$ cat config.mk
export PLATFORM = asap7
export DESIGN_NAME = wb_port_arbiter
export DESIGN_NICKNAME = d
export VERILOG_FILES = /design/src/rtl/wb_port_arbiter.sv
export SDC_FILE = /design/constraint.sdc
export NUM_CORES = 1
export LEC_CHECK = 0
export BUFFER_PORTS_ARGS = -buffer_cell BUFx2_ASAP7_75t_R
export CORE_ASPECT_RATIO = 0.7
export CORE_MARGIN = 0.5
export CORE_UTILIZATION = 25
export CORNER = WC
export DETAILED_ROUTE_END_ITERATION = 16
export SLEW_MARGIN = 10
export SYNTH_ARGS = -nofsm -noshare
export SYNTH_HDL_FRONTEND = slang
export SYNTH_SLANG_ARGS = --single-unit
$ cat constraint.sdc
# times in ps, capacitances in fF
create_clock -name clk_i -period 1285 [get_ports clk_i]
set_input_delay 192.75 -clock clk_i [delete_from_list [all_inputs] [get_ports clk_i]]
set_output_delay 192.75 -clock clk_i [all_outputs]
set_load 0.5 [all_outputs]
$ cat src/rtl/wb_port_arbiter.sv
// wb_port_arbiter
// Shares the single register-file write port between the writeback sources
// (index 0 = ALU, 1 = LSU, 2 = MDU). A round-robin grant is issued
// combinationally in the same cycle as the request. The granted write is
// registered and driven onto the register file one cycle later.
//
// Ports:
//   clk_i        clock, all state on the rising edge
//   rst_i        asynchronous active-high reset
//   req_valid_i  per-requester write request
//   req_addr_i   packed destination addresses, requester k at [k*RF_ADDR_WIDTH +: RF_ADDR_WIDTH]
//   req_data_i   packed write data, requester k at [k*DATA_W +: DATA_W]
//   req_ready_o  one-hot grant; a transfer happens when valid and ready are both high
//   flush_i      blocks every grant in the current cycle
//   rf_we_o      registered write enable (never set for writes to x0)
//   rf_waddr_o   registered write address
//   rf_wdata_o   registered write data
//   grant_id_o   registered index of the requester that owns rf_*_o
//   wr_count_o   count of committed non-x0 writes, wraps at 2^32
module wb_port_arbiter #(
  parameter int NUM_REQ       = 3,
  parameter int RF_ADDR_WIDTH = 5,
  parameter int DATA_W        = 32,
  localparam int ID_W         = $clog2(NUM_REQ)
) (
  input  logic                         clk_i,
  input  logic                         rst_i,
  input  logic [NUM_REQ-1:0]           req_valid_i,
  input  logic [NUM_REQ*RF_ADDR_WIDTH-1:0] req_addr_i,
  input  logic [NUM_REQ*DATA_W-1:0]    req_data_i,
  output logic [NUM_REQ-1:0]           req_ready_o,
  input  logic                         flush_i,
  output logic                         rf_we_o,
  output logic [RF_ADDR_WIDTH-1:0]     rf_waddr_o,
  output logic [DATA_W-1:0]            rf_wdata_o,
  output logic [ID_W-1:0]              grant_id_o,
  output logic [31:0]                  wr_count_o
);

  logic [ID_W-1:0]          rr_ptr_r;
  logic                     we_r;
  logic [RF_ADDR_WIDTH-1:0] waddr_r;
  logic [DATA_W-1:0]        wdata_r;
  logic [ID_W-1:0]          grant_id_r;
  logic [31:0]              wr_count_r;

  logic [NUM_REQ-1:0]       grant_s;
  logic [ID_W-1:0]          grant_idx_s;
  logic [RF_ADDR_WIDTH-1:0] sel_addr_s;
  logic [DATA_W-1:0]        sel_data_s;
  logic                     found_s;
  logic                     hs_s;
  logic [ID_W-1:0]          next_ptr_s;

  // Round-robin pick: scan offsets from rr_ptr and take the first valid index.
  // The inner loop over k keeps every bit select constant.
  always_comb begin
    grant_s     = {NUM_REQ{1'b0}};
    grant_idx_s = {ID_W{1'b0}};
    sel_addr_s  = {RF_ADDR_WIDTH{1'b0}};
    sel_data_s  = {DATA_W{1'b0}};
    found_s     = 1'b0;
    for (int i = 0; i < NUM_REQ; i++) begin
      for (int k = 0; k < NUM_REQ; k++) begin
        if (!found_s && req_valid_i[k] && (k == ((int'(rr_ptr_r) + i) % NUM_REQ))) begin
          grant_s[k]  = 1'b1;
          grant_idx_s = ID_W'(k);
          sel_addr_s  = req_addr_i[k*RF_ADDR_WIDTH +: RF_ADDR_WIDTH];
          sel_data_s  = req_data_i[k*DATA_W +: DATA_W];
          found_s     = 1'b1;
        end else begin
          found_s = found_s;
        end
      end
    end
  end

  // Flush and reset both mask the grant; a handshake only exists when a grant is visible.
  always_comb begin
    if (flush_i || rst_i) begin
      req_ready_o = {NUM_REQ{1'b0}};
      hs_s        = 1'b0;
    end else begin
      req_ready_o = grant_s;
      hs_s        = found_s;
    end
  end

  // Pointer moves one past the winner, wrapping at NUM_REQ-1.
  always_comb begin
    if (grant_idx_s == ID_W'(NUM_REQ - 1)) begin
      next_ptr_s = {ID_W{1'b0}};
    end else begin
      next_ptr_s = grant_idx_s + ID_W'(1);
    end
  end

  // Output register, pointer and write counter; writes to x0 are consumed silently.
  always_ff @(posedge clk_i or posedge rst_i) begin
    if (rst_i) begin
      rr_ptr_r   <= {ID_W{1'b0}};
      we_r       <= 1'b0;
      waddr_r    <= {RF_ADDR_WIDTH{1'b0}};
      wdata_r    <= {DATA_W{1'b0}};
      grant_id_r <= {ID_W{1'b0}};
      wr_count_r <= 32'd0;
    end else if (hs_s) begin
      rr_ptr_r   <= next_ptr_s;
      waddr_r    <= sel_addr_s;
      wdata_r    <= sel_data_s;
      grant_id_r <= grant_idx_s;
      we_r       <= (sel_addr_s != {RF_ADDR_WIDTH{1'b0}});
      if (sel_addr_s != {RF_ADDR_WIDTH{1'b0}}) begin
        wr_count_r <= wr_count_r + 32'd1;
      end
    end else begin
      we_r <= 1'b0;
    end
  end

  assign rf_we_o    = we_r;
  assign rf_waddr_o = waddr_r;
  assign rf_wdata_o = wdata_r;
  assign grant_id_o = grant_id_r;
  assign wr_count_o = wr_count_r;

endmodule

==> impl_metrics.tcl, run 1 <==
set metrics [dict create \
    status "finished, final reports clean" \
    start_util_pct 25.4 \
    clock_latency_ps 98 \
    drv_cap 0 \
    setup_viol 0 \
    start_kind "register" \
    critPathRequiredTime_ps 1092 \
    drt-pass1-iter-count 4 \
    dpl.hpwl_mm 1.40 \
    top_layer "M5" \
    via_count 5920 \
    wl_per_cell_um 2.27 \
    layout.nets 850 \
    r2r_setup_slack_ps 529 \
    critical_path_class "register to primary output" \
    drc 0 \
    final_common_cell "BUFx2" \
    hold_ws_ps 85.0 \
    m2Wirelength_um 845 \
    cp_max_fo 23 \
    power_frac_comb_pct 40.7 \
    cts_resized 0 \
    reg2reg_from "rr_ptr_r[0]" \
    io_buffers 191 \
    postCtsSetupBuffers 0 \
    cts_tree "done" \
    chipWidth_um 20.9 \
    wl_m3_um 741 \
    diodes 0 \
    hold_depth 1 \
    wl_m4_um 250 \
    cts.htree.levels 3 \
    rsz0062_at_grt "no" \
    drive_above_1_share_pct 39.8 \
    period_share_pct 61.4 \
    totalNegativeSetupSlack_ps 0 \
    drt-initial-drc-count 173 \
    pin_count 192 \
    overflow 0 \
    ir_worst_vdd_mv 0.664 \
    cp_data_arrival_time_ps 596 \
    dpl_worst_slack_ps 459 \
    rows 51 \
    hold_violations 0 \
    clk_pin_slew_ps 39 \
    syn_area_um2 69.3 \
    die_y_um 14.9 \
    detail-route-antenna-nets 0 \
    vias_per_cell 7.05 \
    core_area_um2 273 \
    reg2regPathDepth 8 \
    drt-total-wl_mm 1.90 \
    relSlewSlack_pct 34.5 \
    final_cell_mix "BUFx2, INVx1, DFFASRHQNx1, TIEHIx1, OR3x1" \
    async_flop_share_pct 100 \
    track_usage_pct 7.35 \
    synth-seq-area-share_pct 39.9 \
    gp_congestion 0.526 \
    max_freq_mhz 1270 \
    total_power_w 0.000173 \
    cts-root-buf "BUFx4" \
    clkPwrFrac_pct 20.9 \
    holdBufCountCts 0 \
    synth_ff_type "DFFASRHQNx1" \
    p_sw_share_pct 37.6 \
    clock_path_buffers 2 \
    period_needed_ps 789 \
    leakagePower_nw 856 \
    clock-sinks 73 \
    holdCritPathClass "register to register" \
    dieArea_um2 312 \
    syn_area_per_cell_um2 0.136 \
    finalClockSkew_ps 8.12 \
    p_int_w 0.000107 \
    pwr-share-seq_pct 38.4 \
    end_kind "primary output" \
    setup_ws_ps 496 \
    synthCells 511 \
    yosys_warnings 1 \
    synth_cell_type_count 35 \
    grt_pass1_wl_mm 2.87 \
    holdPathEnd "wr_count_o[30]" \
    grt_pass1_vias 5371 \
    grt_start_max_net_pins 65 \
    synthToLayoutAreaGrowth_pct 23.9 \
    worst_pin_slew_ps 210 \
    p_switching_w 0.0000651 \
    cts_inserted_buffers 9 \
    maxSlewViolCount 0 \
    r2r_end "wr_count_o[20]" \
    holdCritStartpoint "wr_count_o[30]" \
    power_density_nw_per_um2 2020 \
    ys_seq_elements 73 \
]
-- layer usage --
| layer | GRT usage [%] | vias to the layer above |
|---|---|---|
| M1 | - | 2170 |
| M2 | 19.3 | 3216 |
| M3 | 11.5 | 423 |
| M4 | 3.96 | 111 |
| M5 | 1.84 | 0 |
| M6 | 0 | 0 |
| M7 | 0 | - |
-- layout make-up --
cell class,count,area (um^2)
fillers,1357,187
multi-input cells,294,31.9
flip-flops and latches,73,27.7
repair buffers,197,14.4
inverters,85,3.86
tie cells,73,3.19
well taps,102,2.97
clock buffers,10,1.09
clock inverters,6,0.816
-- worst max-delay path by stage --
stage | startpoint | end | slack [ps] | depth (start not counted)
after global placement | req_valid_i[1] | wr_count_o[20] | 464 | 9
after detailed placement | req_valid_i[1] | wr_count_o[8] | 459 | 9
after global routing | rr_ptr_r[0] | req_ready_o[0] | 468 | 7
final | rr_ptr_r[0] | req_ready_o[0] | 496 | 7
after CTS | rr_ptr_r[0] | req_ready_o[0] | 490 | 7
after floorplan | req_valid_i[2] | wr_count_o[11] | 587 | 11
-- flip-flops by register name (all words and copies together), names as in the netlist --
| signal | flops |
|---|---|
| rr_ptr_r | 2 |
| rf_we_o | 1 |
| rf_wdata_o | 32 |
| grant_id_o | 1 |
| rf_waddr_o | 5 |
| wr_count_o | 32 |
-- power groups by stage --
stage | clock network [W] | registers [W] | logic (W)
6_report | 0.0000362 | 0.0000665 | 0.0000704
5_1_grt | 0.0000391 | 0.0000674 | 0.0000749
4_1_cts | 0.0000373 | 0.0000665 | 0.0000708
3_5_place_dp | 0 | 0.0000678 | 0.0000705
3_3_place_gp | 0 | 0.0000677 | 0.0000705
2_1_floorplan | 0 | 0.0000656 | 0.0000563
-- cell usage after synthesis, types with 5 or more instances --
cell type | instances | area share, %
AND3x1 | 9 | 1.1
AO21x1 | 43 | 5.4
AO22x1 | 32 | 6.1
AO32x1 | 33 | 5.6
AOI21x1 | 5 | 0.84
BUFx2 | 33 | 3.5
BUFx6f | 23 | 4.8
DFFASRHQNx1 | 73 | 40
INVx1 | 81 | 5.1
NOR2x1 | 5 | 0.63
OA211x2 | 26 | 4.4
OA21x2 | 22 | 3.2
OAI21x1 | 15 | 2.5
OR2x2 | 11 | 1.4
OR3x1 | 47 | 5.9
OR4x1 | 8 | 1.2
XNOR2x1 | 6 | 1.5
XNOR2x2 | 6 | 1.4
-- per-stage QoR --
| stage | area, um^2 | std cells | util (%) |
|---|---|---|---|
| floorplan | 72.5 | 583 | - |
| global placement | 84.0 | 824 | 30.8 |
| detailed placement | 84.0 | 824 | 30.8 |
| CTS | 85.9 | 840 | 31.5 |
| global route | 85.9 | 840 | 31.5 |
| finish | 85.9 | 840 | 31.5 |
-- kinds of logic (layout without fill, tap and decap cells) --
logic type               after synthesis  in the layout  share of synthesized area [%]
AO/OA/AOI/OAI                        184            184                           30.0
buffers and inverters                143            298                           14.1
AND/OR/NAND/NOR                       97             97                           12.8
flip-flops                            73             73                           39.9
XOR/XNOR                              12             12                           2.90
adder cells (fa/ha/maj)                1              1                          0.189
other                                  1             73                         0.0631
-- critical path, stage by stage (launching register included) --
cell and delay [ps]:
DFFASRHQNx1 144, XNOR2x1 59, INVx1 24, OA211x2 80, BUFx2 84, OR3x1 57, INVx1 20, BUFx2 29
No activity file was read; power rests on OpenSTA's default activity.
==> run 2: changes to the inputs <==
==> constraint.sdc (replaced) <==
# times in ps, capacitances in fF
create_clock -name clk_i -period 780 [get_ports clk_i]
set_input_delay 117 -clock clk_i [delete_from_list [all_inputs] [get_ports clk_i]]
set_output_delay 117 -clock clk_i [all_outputs]
set_load 0.5 [all_outputs]
==> run 2 against run 1 <==
Final cell count unchanged. Flip-flop and latch count unchanged. Clock skew shrank 1.7 ps. Non-clock buffer count did not move. Wire length increased by 0.32%. Sequential share of layout area decreased by 0.060 points. Critical path type is now register to register. Largest power group unchanged. Highest routed layer unchanged.
==> impl_metrics.tcl, run 2 (same netlist as run 1, synthesis figures left out) <==
set metrics [dict create \
    status "finished, final reports clean" \
    core_area_um2 273 \
    holdPathEnd "rf_wdata_o[13]" \
    holdCritPathClass "input port to register" \
    cts-root-buf "BUFx4" \
    end_kind "register" \
    drt-initial-drc-count 99 \
    critical_path_class "register to register" \
    ir_worst_vdd_mv 1.01 \
    setup_ws_ps 36.9 \
    vias_per_cell 7.03 \
    period_share_pct 95.3 \
    crit_chain "INVx3, OR3x1, AO21x1, AO222x2, OR4x2, NOR2x2, OA211x2" \
    period_needed_ps 743 \
    wl_per_cell_um 2.27 \
    hold_violations 0 \
    dieArea_um2 312 \
    hold_ws_ps 77.6 \
    critPathBufInv 1 \
    maxSlewViolCount 0 \
    pin_count 192 \
    relSlewSlack_pct 21.9 \
    cts_resized 0 \
    start_util_pct 25.4 \
    final_common_cell "BUFx2" \
    via_count 5906 \
    drt-total-wl_mm 1.91 \
    clock-sinks 73 \
    gp_congestion 0.525 \
    start_kind "register" \
    clock_path_buffers 2 \
    totalNegativeSetupSlack_ps 0 \
    cp_slowest_cell "OR4x2" \
    synthToLayoutAreaGrowth_pct 24.1 \
    cts_inserted_buffers 9 \
    reg2reg_from "rr_ptr_r[0]" \
    diodes 0 \
    postCtsSetupBuffers 0 \
    cts_tree "done" \
    grt_pass1_wl_mm 2.86 \
    critPathTopFamily "simple AND/OR/NAND/NOR gates" \
    setup_viol 0 \
    track_usage_pct 7.28 \
    hold_depth 3 \
    critPathRequiredTime_ps 845 \
    dpl.hpwl_mm 1.43 \
    fin_cells 840 \
    final_cell_mix "BUFx2, INVx1, DFFASRHQNx1, TIEHIx1, OR3x1" \
    die_y_um 14.9 \
    rsz0062_at_grt "no" \
    holdBufCountCts 0 \
    layout.nets 850 \
    detail-route-antenna-nets 0 \
    clock_latency_ps 94 \
    max_freq_mhz 1350 \
    chipWidth_um 20.9 \
    dp.cells 824 \
    worst_pin_slew_ps 250 \
    rows 51 \
    finalClockSkew_ps 6.39 \
    cp_max_fo 32 \
    overflow 0 \
    drc 0 \
    r2r_end "wr_count_o[9]" \
    drv_cap 0 \
    reg2regPathDepth 7 \
    dpl_worst_slack_ps 33.7 \
    drt-pass1-iter-count 4 \
    io_buffers 191 \
    nFillCells 1362 \
    grt_pass1_vias 5262 \
    holdCritStartpoint "req_data_i[77]" \
    clk_pin_slew_ps 37 \
    r2r_setup_slack_ps 37 \
    drive_above_1_share_pct 39.8 \
    cts.htree.levels 3 \
    power_density_nw_per_um2 3360 \
    cp_data_arrival_time_ps 808 \
    slowest_delay_ps 144 \
    grt_start_max_net_pins 54 \
    leakagePower_nw 860 \
]
==> run 2: cell types whose count changed in the layout (fill, tap and decap cells not counted), sizes merged <==
cell  change
INV       -2
BUF       +2
==> run 2: power breakdown <==
group / switching [W] / internal [W]
Combinational: 0.0000561 / 0.0000584
Sequential: 0.0000150 / 0.0000945
Clock: 0.0000334 / 0.0000304
Total: 0.000105 / 0.000183
==> run 2: cell type report <==
class                           instances  area, um^2  area share [%]
Clock buffer                           12        1.50            1.75
Tap cell                              102        2.97            3.46
Inverter                               85        3.86            4.49
Timing Repair Buffer                  197        14.4            16.7
Multi-Input combinational cell        294        31.9            37.0
Clock inverter                          4       0.583           0.678
Sequential cell                        73        27.7            32.2
Tie cell                               73        3.19            3.71
==> run 2: worst reg2reg max path, delay by kind of cell (launching register included) <==
family,cells,stage delay (ps)
compound gates,3,229
simple gates,3,305
flops,1,143
buf+inv,1,37
==> run 2: how the worst max path moves through the flow <==
stage	depth (start not counted)	slack, ps	startpoint	end
3_3_place_gp	8	42	req_valid_i[2]	wr_count_o[19]
5_1_grt	7	10	rr_ptr_r[0]	wr_count_o[9]
3_5_place_dp	8	34	req_valid_i[2]	wr_count_o[9]
4_1_cts	7	43	rr_ptr_r[0]	wr_count_o[9]
2_1_floorplan	11	158	req_valid_i[2]	wr_count_o[11]
6_report	7	37	rr_ptr_r[0]	wr_count_o[9]
==> run 2: stage by stage <==
stage	area (um^2)	power, W	util, %
after floorplan	72.5	0.000200	-
after global placement	84.0	0.000227	30.8
after detailed placement	84.0	0.000228	30.8
after CTS	86.1	0.000292	31.5
after global routing	86.1	0.000303	31.5
final	86.1	0.000289	31.5
==> run 2: layer usage <==
| layer | routed length [um] | track usage [%] |
|---|---|---|
| M5 | 76 | 2.02 |
| M2 | 839 | 19.3 |
| M3 | 747 | 11.4 |
| M7 | 0 | 0 |
| M4 | 244 | 3.49 |
| M6 | 0 | 0 |
